`src/rtl/rv_pkg.sv`:
```
// rv_pkg: shared constants and state type for the fetch stage.
package rv_pkg;
    localparam logic [31:0] NOP_INSTR        = 32'h0000_0013;
    localparam logic [31:0] RESET_PC_DEFAULT = 32'h0000_0000;
    typedef enum logic [1:0] {S_REQ, S_WAIT, S_HOLD, S_DROP} fetch_state_t;
endpackage

```
`src/rtl/fetch_skid.sv`:
```
// fetch_skid: one-entry buffer holding a fetched word while decode is stalled.
// Ports: clk/rst; clear_i drops the entry; load_i captures instr_i/pc_i;
// instr_o/pc_o/valid_o present the held entry.
module fetch_skid (
    input  logic        clk,
    input  logic        rst,
    input  logic        clear_i,
    input  logic        load_i,
    input  logic [31:0] instr_i,
    input  logic [31:0] pc_i,
    output logic [31:0] instr_o,
    output logic [31:0] pc_o,
    output logic        valid_o
);
    logic [31:0] instr_q, pc_q;
    logic        valid_q;
    always_ff @(posedge clk) begin
        if (rst || clear_i) begin
            valid_q <= 1'b0;
        end else if (load_i) begin
            valid_q <= 1'b1;
            instr_q <= instr_i;
            pc_q    <= pc_i;
        end
    end
    assign instr_o = instr_q;
    assign pc_o    = pc_q;
    assign valid_o = valid_q;
endmodule

```
`src/rtl/fetch_unit.sv`:
```
// fetch_unit: instruction fetch with one outstanding imem request and IF/ID register.
// Ports: clk/rst; stall/flush/PCTargetE from hazard unit; imem_req/imem_addr/
// imem_gnt/imem_rvalid/imem_rdata memory handshake; InstrD/PCD/PCPlus4D/ValidD IF/ID.
module fetch_unit
    import rv_pkg::*;
#(
    parameter logic [31:0] RESET_PC = RESET_PC_DEFAULT
) (
    input  logic        clk,
    input  logic        rst,
    input  logic        stall,
    input  logic        flush,
    input  logic [31:0] PCTargetE,
    output logic        imem_req,
    output logic [31:0] imem_addr,
    input  logic        imem_gnt,
    input  logic        imem_rvalid,
    input  logic [31:0] imem_rdata,
    output logic [31:0] InstrD,
    output logic [31:0] PCD,
    output logic [31:0] PCPlus4D,
    output logic        ValidD
);
    fetch_state_t state_q;
    logic [31:0]  pcf_q, instr_q, pcd_q, pcp4_q;
    logic         valid_q;
    logic [31:0]  skid_instr, skid_pc;
    logic         skid_valid;
    logic         skid_load_d, skid_clear_d, deliver_d;
    logic [31:0]  deliver_instr_d, deliver_pc_d;
    // A response arriving under stall parks in the skid buffer; HOLD drains it.
    assign skid_load_d     = !flush && stall && state_q == S_WAIT && imem_rvalid;
    assign skid_clear_d    = flush || (state_q == S_HOLD && !stall);
    assign deliver_d       = (state_q == S_WAIT && imem_rvalid) || (state_q == S_HOLD && skid_valid);
    assign deliver_instr_d = state_q == S_HOLD ? skid_instr : imem_rdata;
    assign deliver_pc_d    = state_q == S_HOLD ? skid_pc : pcf_q;
    fetch_skid u_skid (
        .clk     (clk),
        .rst     (rst),
        .clear_i (skid_clear_d),
        .load_i  (skid_load_d),
        .instr_i (imem_rdata),
        .pc_i    (pcf_q),
        .instr_o (skid_instr),
        .pc_o    (skid_pc),
        .valid_o (skid_valid)
    );
    always_ff @(posedge clk) begin
        if (rst) begin
            state_q <= S_REQ;
            pcf_q   <= RESET_PC;
            valid_q <= 1'b0;
            instr_q <= NOP_INSTR;
            pcd_q   <= '0;
            pcp4_q  <= '0;
        end else if (flush) begin
            // A granted-but-unanswered request must have its response discarded.
            state_q <= ((state_q == S_WAIT && !imem_rvalid) || (state_q == S_REQ && imem_gnt)) ? S_DROP : S_REQ;
            pcf_q   <= PCTargetE;
            valid_q <= 1'b0;
            instr_q <= NOP_INSTR;
        end else begin
            case (state_q)
                S_REQ:   if (imem_gnt) state_q <= S_WAIT;
                S_WAIT:  if (imem_rvalid) state_q <= stall ? S_HOLD : S_REQ;
                S_HOLD:  if (!stall) state_q <= S_REQ;
                default: if (imem_rvalid) state_q <= S_REQ;
            endcase
            if (!stall) begin
                valid_q <= deliver_d;
                instr_q <= deliver_d ? deliver_instr_d : NOP_INSTR;
                if (deliver_d) begin
                    pcf_q  <= pcf_q + 32'd4;
                    pcd_q  <= deliver_pc_d;
                    pcp4_q <= deliver_pc_d + 32'd4;
                end
            end
        end
    end
    assign imem_req  = state_q == S_REQ;
    assign imem_addr = pcf_q;
    assign InstrD    = instr_q;
    assign PCD       = pcd_q;
    assign PCPlus4D  = pcp4_q;
    assign ValidD    = valid_q;
endmodule
```
`config.mk`:
```
export PLATFORM = ihp-sg13g2
export DESIGN_NAME = fetch_unit
export DESIGN_NICKNAME = d
export VERILOG_FILES = /design/src/rtl/rv_pkg.sv /design/src/rtl/fetch_skid.sv /design/src/rtl/fetch_unit.sv
export SDC_FILE = /design/constraint.sdc
export NUM_CORES = 1
export LEC_CHECK = 0
export BUFFER_PORTS_ARGS = -buffer_cell sg13g2_buf_2
export CORE_ASPECT_RATIO = 1.1
export CORE_MARGIN = 18
export CORE_UTILIZATION = 50
export CTS_BUF_LIST = sg13g2_buf_4 sg13g2_buf_8 sg13g2_buf_16
export DETAILED_ROUTE_END_ITERATION = 10
export PLACE_DENSITY = 0.79
export SLEW_MARGIN = 20
export SYNTH_ARGS = -nofsm -noshare
export SYNTH_HDL_FRONTEND = slang
export SYNTH_SLANG_ARGS = --single-unit
```
`constraint.sdc`:
```
create_clock -name clk -period 3.1 [get_ports clk]
set_clock_uncertainty 0.2 [all_clocks]
set_input_delay 0.155 -clock clk [delete_from_list [all_inputs] [get_ports clk]]
set_output_delay 0.155 -clock clk [all_outputs]
set_load 0.02 [all_outputs]
```
==> impl_results.md, run 1 <==
* CP max FO at 7
* Detailed Place HPWL at 31200 microns
* Switching Power at 0.00112 W
* Clk buf depth at 3
* Top-area cell type share of the netlist area at 0.521
* Simple-gate share of the synthesized area at 0.196
* Max Slew Vio Count at 0
* Fraction of final layout cells sized beyond drive strength 1 at 0.167
* # hold bufs at CTS at 75
* Setup crit start: state_q[1]
* Worst-case reg-to-reg path depth at 8
* Tapcells at 0
* Initial Utilization at 0.511
* Int Pwr at 0.00542 W
* # diodes at 0
* CP max-delay cell: nor4_1
* Leading cell type by number of instances after synthesis: dfrbpq_1
* Remaining DRCs at 0
* PwrDens at 272 mW/mm^2
* Yosys warning count at 1
* Fmax at 0.414 GHz
* Number of max-fanout violations in the final report at 1
* Post-synthesis average cell area at 17.9 sq um
* Status: complete, but fails checks
* Total negative slack at 0 ns
* Core Region at 0.0357 sq mm
* CTS root buf: buf_8
* CTS tree: done
* Vias per cell at 5.74
* First-pass GRT wire length at 64400 microns
* Die Y at 236 microns
* Initial drt markers at 547
* FF-to-FF Start: state_q[1]
* Number of H-tree levels at 5
* Endpoints failing setup at 0
* Arr. time, crit path at 2.46 ns
* Port Buf Inserts at 199
* Cts bufs inserted at 49
* Reg-to-Reg End: PCPlus4D[22]
* Worst path required time at 3.14 ns
* Filler Cell Count at 1651
* Via count at 8854
* Sw Share at 0.171
* Total power at 0.00654 W
* Maximum vdd drop at 3.99 mV
* Vias in the first global route at 9226
* HP Class: flop to flop
* Final wirelength at 41600 microns
* Largest family of logic cells by synthesized area: simple AND/OR/NAND/NOR gates
* # IOs at 200
* FF-to-FF setup slack at 0.68 ns
* Post-synth top flop: dfrbpq_1
* Seq pwr share at 0.567
* Largest delay share family, worst path: simple AND/OR/NAND/NOR gates
* LEAKAGE at 895 nW
* Clock power share at 0.353
* Worst-path clk slew at 0.03 ns
* Number of antenna violations at the first check in global routing at 0
* PostCTS Resize Cnt at 0
* Clock Sink Count at 194
* Complex-gate fraction of the synthesized area at 0.0667
* Sequential-to-total area share from yosys stat at 0.521
* Setup Crit Path Kind: flop to flop
* CP Cell Sequence: nor2b_1 -> buf_1 -> mux2_1 -> nor4_1 -> buf_1 -> nand4_1 -> mux2_1 -> o21ai_1
* Synthesized cell area at 0.0182 sq mm
* Total gr overflow at 0
* Gpl congestion at 0.562
* #FFs+latches synth at 194
* Largest net degree at the start of global routing at 17
* Post-synth top area cell: dfrbpq_1
* Tcrit/Tclk final at 0.780
* Multiplexer share of the synthesized area at 0.140
* Die area at 0.0515 sq mm
* Total Routing Usage GR at 0.108
* Drt first pass iters at 4
* Fin crit period at 2.42 ns
* Row count at 52
* DP Area at 0.0213 sq mm
* Area grow syn2layout at 31.8%
* Xor/xnor share of the synthesized area at 0.0215
* Buf+Inv Stages, Crit Path at 2
* Top cells by count, synth: dfrbpq_1 (194), mux2_1 (139), nor2_1 (121)
* Comb pwr share at 0.080
* Unrepaired setup endpoints after global routing: false
* Die X at 218 microns
* Worst Tran Pin Value at 0.433 ns
* Layout Nets at 1612
* Failing checks: fanout limit
* Setup bufs post-CTS at 0
* Post-Syn Instances at 1019
* Skew-Pair Late Insertion Delay at 0.38 ns
* Stages on the worst setup path at 8
* Max stage delay on crit path at 0.41 ns
* Crit path capture type: flop
* Final Hold Viols at 0
* Setup crit start kind: flop
* Critical path endpoint: PCPlus4D[22]
* Final instance area at 0.0240 sq mm
* Wirelength per Cell at 27.0 microns
* Max-cap violations at 0
* Routed Antenna Nets at 0
* Slew margin rel. at 0.827
* Netlist cell types at 35
* Leading post-synthesis cells by cell area: dfrbpq_1 (52%), mux2_1 (14%), nor2_1 (4.8%), nand2_1 (4.0%), nor3_1 (2.6%)
==> per-layer routing <==
layer | wire length, microns | track usage | vias up
Metal4 | 2200 | 0.00974 | 2
Metal2 | 21700 | 0.277 | 4078
Metal5 | 49 | 0 | -
Metal3 | 17700 | 0.161 | 264
Metal1 | - | - | 4510
==> worst reg2reg max path, stage delays in order, from the launching register on <==
cell and delay, ns:
dfrbpq_1 0.23, nor2b_1 0.32, buf_1 0.24, mux2_1 0.25, nor4_1 0.41, buf_1 0.22
nand4_1 0.18, mux2_1 0.19, o21ai_1 0.05
==> sequential cells by signal, summed over array words and instances (netlist names) <==
| name | flops |
|---|---|
| state_q | 2 |
| u_skid.instr_o | 32 |
| ValidD | 1 |
| u_skid.valid_o | 1 |
| u_skid.pc_o | 32 |
| InstrD | 32 |
| imem_addr | 32 |
| PCD | 32 |
| PCPlus4D | 30 |
==> power groups by stage <==
stage	clock network [W]	registers (W)	logic [W]
after floorplan	0	0.00372	0.000314
after CTS	0.00232	0.00371	0.000508
after detailed placement	0	0.00374	0.000444
after global placement	0	0.00373	0.000434
after global routing	0.00243	0.00372	0.000566
final	0.00231	0.00371	0.000520
==> final cells by class <==
cell class / count / area, sq um / share of cell area
timing repair buffer: 374 / 3760 / 0.156
multi-input combinational: 708 / 7750 / 0.322
sequential: 194 / 9500 / 0.395
clock inverter: 2 / 10.9 / 0.000453
tie: 194 / 1410 / 0.0585
inverter: 21 / 114 / 0.00475
clock buffer: 49 / 1500 / 0.0625
==> cell families after synthesis <==
family / Yosys count
other cells: 1
compound gates: 125
flops: 194
mux: 140
simple gates: 416
xor+xnor: 27
buf+inv: 116
==> how the worst min path moves through the flow <==
stage	slack, ns	depth (start not counted)	startpoint	to
6_report	0.08	2	PCPlus4D[15]	PCPlus4D[15]
5_1_grt	0.11	2	PCPlus4D[6]	PCPlus4D[6]
3_5_place_dp	0.08	2	PCPlus4D[15]	PCPlus4D[15]
3_3_place_gp	0.08	2	PCPlus4D[15]	PCPlus4D[15]
4_1_cts	0.09	2	PCPlus4D[15]	PCPlus4D[15]
2_1_floorplan	0.06	2	PCTargetE[28]	imem_addr[28]
==> through the flow <==
stage	hold WS (ns)	instances	setup WS, ns	utilization
floorplan	0.0639	1212	1.40	-
detailed placement	0.0817	1416	0.750	0.597
finish	0.0827	1542	0.683	0.674
global placement	0.0797	1416	0.862	0.597
CTS	0.0896	1542	0.750	0.674
global route	0.112	1542	0.490	0.674
==> cells in the final DEF, fill, tap and decap left out, types with 6 or more instances in the layout <==
master and instances:
buf_2 202, dfrbpq_1 194, tiehi 194, mux2_1 139
nor2_1 121, nand2_1 101, buf_1 97, dlygate4sd3_1 75
nor3_1 53, o21ai_1 51, nand3_1 48, a21oi_1 37
buf_8 33, a22oi_1 30, inv_1 23, xnor2_1 19
buf_16 16, nor4_1 15, nand3b_1 13, nand4_1 13
nand2b_1 11, and2_1 11, xor2_1 8, nor2b_1 6
No activity file was read; power rests on OpenSTA's default activity.
==> inputs of run 2 (changes only) <==
Clock period 3.1 ns to 2.23 ns, I/O delays scaled along.
==> impl_results.md, run 2 (same netlist as run 1, synthesis figures left out) <==
* Crit path capture type: flop
* Status: complete, but fails checks
* Worst hold slack at 0.0863 ns (+0.00359 ns)
* Remaining DRCs at 0 (unchanged)
* Die X at 218 microns (unchanged)
* Largest net degree at the start of global routing at 17 (unchanged)
* Max Slew Vio Count at 0 (unchanged)
* Layout Nets at 1635 (+1.4%)
* Worst-path clk slew at 0.03 ns (about the same)
* Via count at 8932 (+0.88%)
* Routed Antenna Nets at 0 (unchanged)
* Max-cap violations at 0 (unchanged)
* Pre-CTS setup slack at 0.206 ns (-0.545 ns)
* Die Y at 236 microns (unchanged)
* CP max FO at 8 (+1)
* CP most frequent cell: buf_1
* Worst path required time at 2.28 ns (-0.86 ns)
* Fin crit period at 2.02 ns (-0.402 ns)
* Unrepaired setup endpoints after global routing: false
* Number of H-tree levels at 5 (unchanged)
* PwrDens at 374 mW/mm^2 (+38%)
* Vias in the first global route at 9225 (-0.011%)
* Total negative slack at 0 ns (unchanged)
* Skew-Pair Late Insertion Delay at 0.38 ns (about the same)
* Gpl congestion at 0.560 (-0.23%)
* Tcrit/Tclk final at 0.904 (+0.124)
* Vias per cell at 5.71 (-0.60%)
* Dpl cells at 1431 (+1.1%)
* Clock Sink Count at 194 (unchanged)
* # diodes at 0 (unchanged)
* Detailed Place HPWL at 31400 microns (+0.57%)
* Total Routing Usage GR at 0.108 (-0.000170)
* Cts bufs inserted at 49 (unchanged)
* Setup Crit Path Kind: flop to flop
* Number of antenna violations at the first check in global routing at 0 (unchanged)
* Failing checks: fanout limit
* CP Cell Sequence: nand2b_2 -> buf_1 -> buf_1 -> buf_1 -> buf_1 -> mux2_1 -> a22oi_1 -> nor2_1
* Most frequent cells in the layout: buf_2 (204), dfrbpq_1 (194), tiehi (194)
* Tapcells at 0 (unchanged)
* Final Hold Viols at 0 (unchanged)
* Port Buf Inserts at 199 (unchanged)
* HP Class: flop to flop
* Number of max-fanout violations in the final report at 1 (unchanged)
* Total gr overflow at 0 (unchanged)
* CTS tree: done
* Arr. time, crit path at 2.07 ns (-0.39 ns)
* Commonest non-fill, non-tap cell in the layout: buf_2
* # IOs at 200 (unchanged)
* First-pass GRT wire length at 64200 microns (-0.39%)
* Maximum vdd drop at 13.1 mV (+230%)
* Fmax at 0.496 GHz (+20%)
* CP max-delay cell: buf_1
* Final core utilization at 0.683 (+0.00845)
* Drt first pass iters at 5 (+1)
* Wirelength per Cell at 26.8 microns (-0.79%)
* Setup WS post-layout at 0.215 ns (-0.468 ns)
* Setup crit start kind: flop
* LEAKAGE at 883 nW (-1.4%)
* Core Region at 0.0357 sq mm (unchanged)
* Die area at 0.0515 sq mm (unchanged)
* Slew margin rel. at 0.858 (+0.0309)
* Row count at 52 (unchanged)
* Initial Utilization at 0.511 (unchanged)
* Fraction of final layout cells sized beyond drive strength 1 at 0.169 (+0.00202)
* CTS root buf: buf_8
* Endpoints failing setup at 0 (unchanged)
* Max stage delay on crit path at 0.28 ns (-0.13 ns)
* Clk buf depth at 3 (unchanged)
* Non-filler cells, final at 1565 (+1.5%)
* Area grow syn2layout at 33.5%
* Worst Tran Pin Value at 0.355 ns (-0.0775 ns)
* Initial drt markers at 553 (+1.1%)
* Final wirelength at 41900 microns (+0.69%)
## run 2: cell count changes in the layout (fill, tap and decap cells not counted), sizes merged
cell         previous run  this run
dlygate4sd3            75        83
buf                   348       363
## run 2: per-layer routing
metal / vias up / share of wire / global-route usage / routed length, microns
Metal4: 0 / 0.046 / 0.00609 / 1940
Metal1: 4571 / - / - / -
Metal5: - / 0 / 0 / 0
Metal2: 4087 / 0.52 / 0.276 / 21700
Metal3: 274 / 0.44 / 0.164 / 18300
## run 2: worst paths after layout
kind,from,endpoint,slack (ns),cells after the start
setup / recovery,state_q[0],InstrD[18],0.21,8
hold / removal,PCPlus4D[8],PCPlus4D[8],0.09,2
setup reg to reg,state_q[0],InstrD[18],0.21,8
hold reg to reg,PCPlus4D[8],PCPlus4D[8],0.09,2
## run 2: final cells by class
| cell class | instances | area (sq um) |
|---|---|---|
| clock inverter | 2 | 10.9 |
| timing repair buffer | 397 | 4040 |
| multi-input combinational | 708 | 7760 |
| tie | 194 | 1410 |
| fill | 1639 | 11300 |
| inverter | 21 | 114 |
| sequential | 194 | 9500 |
| clock buffer | 49 | 1500 |
## run 2: repair_timing
| action | in CTS | in global routing |
|---|---|---|
| endpoints found under the setup margin | 0 | 1 |
| hold endpoints to repair | 101 | 0 |
| gates resized for setup | 0 | 2 |
| hold buffers | 83 | 0 |
| setup buffers | 0 | 0 |
## run 2: per-stage QoR
step	total power [W]	area, sq um
6_report	0.00911	24300
5_1_grt	0.00936	24300
4_1_cts	0.00911	24300
3_5_place_dp	0.00582	21500
3_3_place_gp	0.00580	21500
2_1_floorplan	0.00561	19600
## run 2: where the power goes
group / switching [W] / internal [W]
combinational: 0.000361 / 0.000384
sequential: 0.000118 / 0.00503
clock: 0.00108 / 0.00213
## run 2: critical path, delay by kind of cell, from the launching register on
kind                   cells  cell delay [ns]
multiplexers               1             0.24
flip-flops                 1             0.22
buffers and inverters      4             0.88
AO/OA/AOI/OAI              1             0.11
AND/OR/NAND/NOR            2             0.23
==> inputs of run 3 (changes only) <==
Clock period 2.23 ns to 2.4 ns, I/O delays scaled along.
==> impl_results.md, run 3 (same netlist as run 1, synthesis figures left out) <==
* Area grow syn2layout at 34.2%
* Port Buf Inserts at 199 (unchanged)
* Final wirelength at 41900 microns (about the same)
* Remaining DRCs at 0 (unchanged)
* Commonest non-fill, non-tap cell in the layout: buf_2
* CP most frequent cell: buf_1
* Crit path capture type: flop
* Cts bufs inserted at 49 (unchanged)
* Total negative slack at 0 ns (unchanged)
* Routed wl Metal4 at 2170 microns (+12%)
* Layout Nets at 1638 (+0.18%)
* # diodes at 0 (unchanged)
* Setup crit start kind: flop
* Unrepaired setup endpoints after global routing: false
* Endpoints failing setup at 0 (unchanged)
* Number of antenna violations at the first check in global routing at 0 (unchanged)
* Slew margin rel. at 0.835 (-0.0233)
* Status: complete, but fails checks
* Pre-CTS setup slack at 0.214 ns (+0.00849 ns)
* Die area at 0.0515 sq mm (unchanged)
* Total gr overflow at 0 (unchanged)
* Wl on Metal2 at 21700 microns (-0.22%)
* Total Routing Usage GR at 0.107 (-0.000603)
* Row count at 52 (unchanged)
* Die Y at 236 microns (unchanged)
* Worst Tran Pin Value at 0.414 ns (+0.0584 ns)
* Max Slew Vio Count at 0 (unchanged)
* Most frequent cells in the layout: buf_2 (202), dfrbpq_1 (194), tiehi (194)
* PwrDens at 345 mW/mm^2 (-7.7%)
* Tcrit/Tclk final at 0.949 (+0.0450)
* CTS root buf: buf_8
* LEAKAGE at 881 nW (-0.25%)
* Tapcells at 0 (unchanged)
* Fmax at 0.439 GHz (-11%)
* Setup bufs post-CTS at 0 (unchanged)
* CP Cell Sequence: nand2_2 -> nor3_2 -> nand4_1 -> buf_1 -> buf_1 -> nor2_1 -> nor3_1 -> nor4_1 -> dlygate4sd3_1
* Routed length on Metal3 at 18100 microns (-1.1%)
* Gpl congestion at 0.562 (+0.25%)
* Arr. time, crit path at 2.34 ns (+0.27 ns)
* # IOs at 200 (unchanged)
* Number of max-fanout violations in the final report at 1 (unchanged)
* Vias per cell at 5.72 (+0.16%)
* Filler Cell Count at 1625 (-0.85%)
* Setup Crit Path Kind: flop to flop
* Routed Antenna Nets at 0 (unchanged)
* Initial Utilization at 0.511 (unchanged)
* Worst path required time at 2.47 ns (+0.19 ns)
* Detailed Place HPWL at 31100 microns (-0.90%)
* Via count at 8963 (+0.35%)
* CP max-delay cell: dlygate4sd3_1
* Initial drt markers at 585 (+5.8%)
* Area of the multi-input gates at 0.00775 sq mm (-0.14%)
* Final Hold Viols at 0 (unchanged)
* Die X at 218 microns (unchanged)
* Vias in the first global route at 9230 (+0.054%)
* Fin crit period at 2.28 ns (+0.262 ns)
* CTS tree: done
* Worst-path clk slew at 0.03 ns (about the same)
* Wirelength per Cell at 26.7 microns (-0.22%)
* HP Class: flop to flop
* Skew-Pair Late Insertion Delay at 0.39 ns (about the same)
* Fraction of final layout cells sized beyond drive strength 1 at 0.166 (-0.00224)
* Maximum vdd drop at 7.79 mV (-40%)
* CP max FO at 8 (unchanged)
* Drt first pass iters at 4 (-1)
* Final core utilization at 0.686 (+0.00351)
* Number of H-tree levels at 5 (unchanged)
* Failing checks: fanout limit
* Largest net degree at the start of global routing at 17 (unchanged)
* Max stage delay on crit path at 0.40 ns (+0.12 ns)
* Setup WS post-layout at 0.123 ns (-0.0915 ns)
* First-pass GRT wire length at 64000 microns (-0.28%)
* Max-cap violations at 0 (unchanged)
* FF/Latch Area at 0.00950 sq mm (unchanged)
* Core Region at 0.0357 sq mm (unchanged)
* Clock Sink Count at 194 (unchanged)
* Clk buf depth at 3 (unchanged)
run 3: changes by cell type in the layout (fill, tap and decap cells not counted):
cell / previous run / this run
buf_1: 107 / 97
buf_2: 204 / 202
buf_4: 1 / 3
buf_8: 35 / 33
dlygate4sd3_1: 83 / 98
nor4_1: 14 / 15
nor4_2: 3 / 2
run 3: worst paths after layout:
check | start | slack (ns) | to | depth (start not counted)
min reg2reg | PCPlus4D[15] | 0.09 | PCPlus4D[15] | 2
max | imem_addr[2] | 0.12 | imem_addr[31] | 9
max reg2reg | imem_addr[2] | 0.12 | imem_addr[31] | 9
min | PCPlus4D[15] | 0.09 | PCPlus4D[15] | 2
run 3: cell type report:
| cell class | instances | share of cell area |
|---|---|---|
| sequential | 194 | 0.388 |
| multi-input combinational | 708 | 0.317 |
| clock inverter | 2 | 0.000445 |
| inverter | 21 | 0.00467 |
| timing repair buffer | 400 | 0.171 |
| tie | 194 | 0.0575 |
| clock buffer | 49 | 0.0615 |
run 3: power breakdown:
group	switching, W	internal [W]
registers	0.000113	0.00468
clock network	0.000983	0.00198
logic	0.000331	0.000366
run 3: metal layers:
metal / track usage / vias to the layer above / share of wire
Metal2: 0.275 / 4085 / 0.52
Metal1: - / 4571 / -
Metal4: 0.00748 / 4 / 0.052
Metal3: 0.162 / 303 / 0.43
Metal5: 0 / - / 0.000072
run 3: stage by stage:
step	hold slack [ns]	total power (W)	instances	instance area, sq um
2_1_floorplan	0.0289	0.00521	1212	19600
3_3_place_gp	0.0791	0.00538	1419	21400
3_5_place_dp	0.0818	0.00540	1419	21400
4_1_cts	0.0655	0.00845	1568	24500
5_1_grt	0.0606	0.00868	1568	24500
6_report	0.0871	0.00845	1568	24500
run 3: timing repair:
item	4_1_cts	5_1_grt
hold buffers	98	0
setup endpoints to repair	0	4
resized for setup	0	1
endpoints found under the hold margin	101	0
run 3: critical path, delay by kind of cell, from the launching register on:
family,cells,cell delay (ns)
AND/OR/NAND/NOR,6,0.94
flip-flops,1,0.28
buffers and inverters,3,0.74
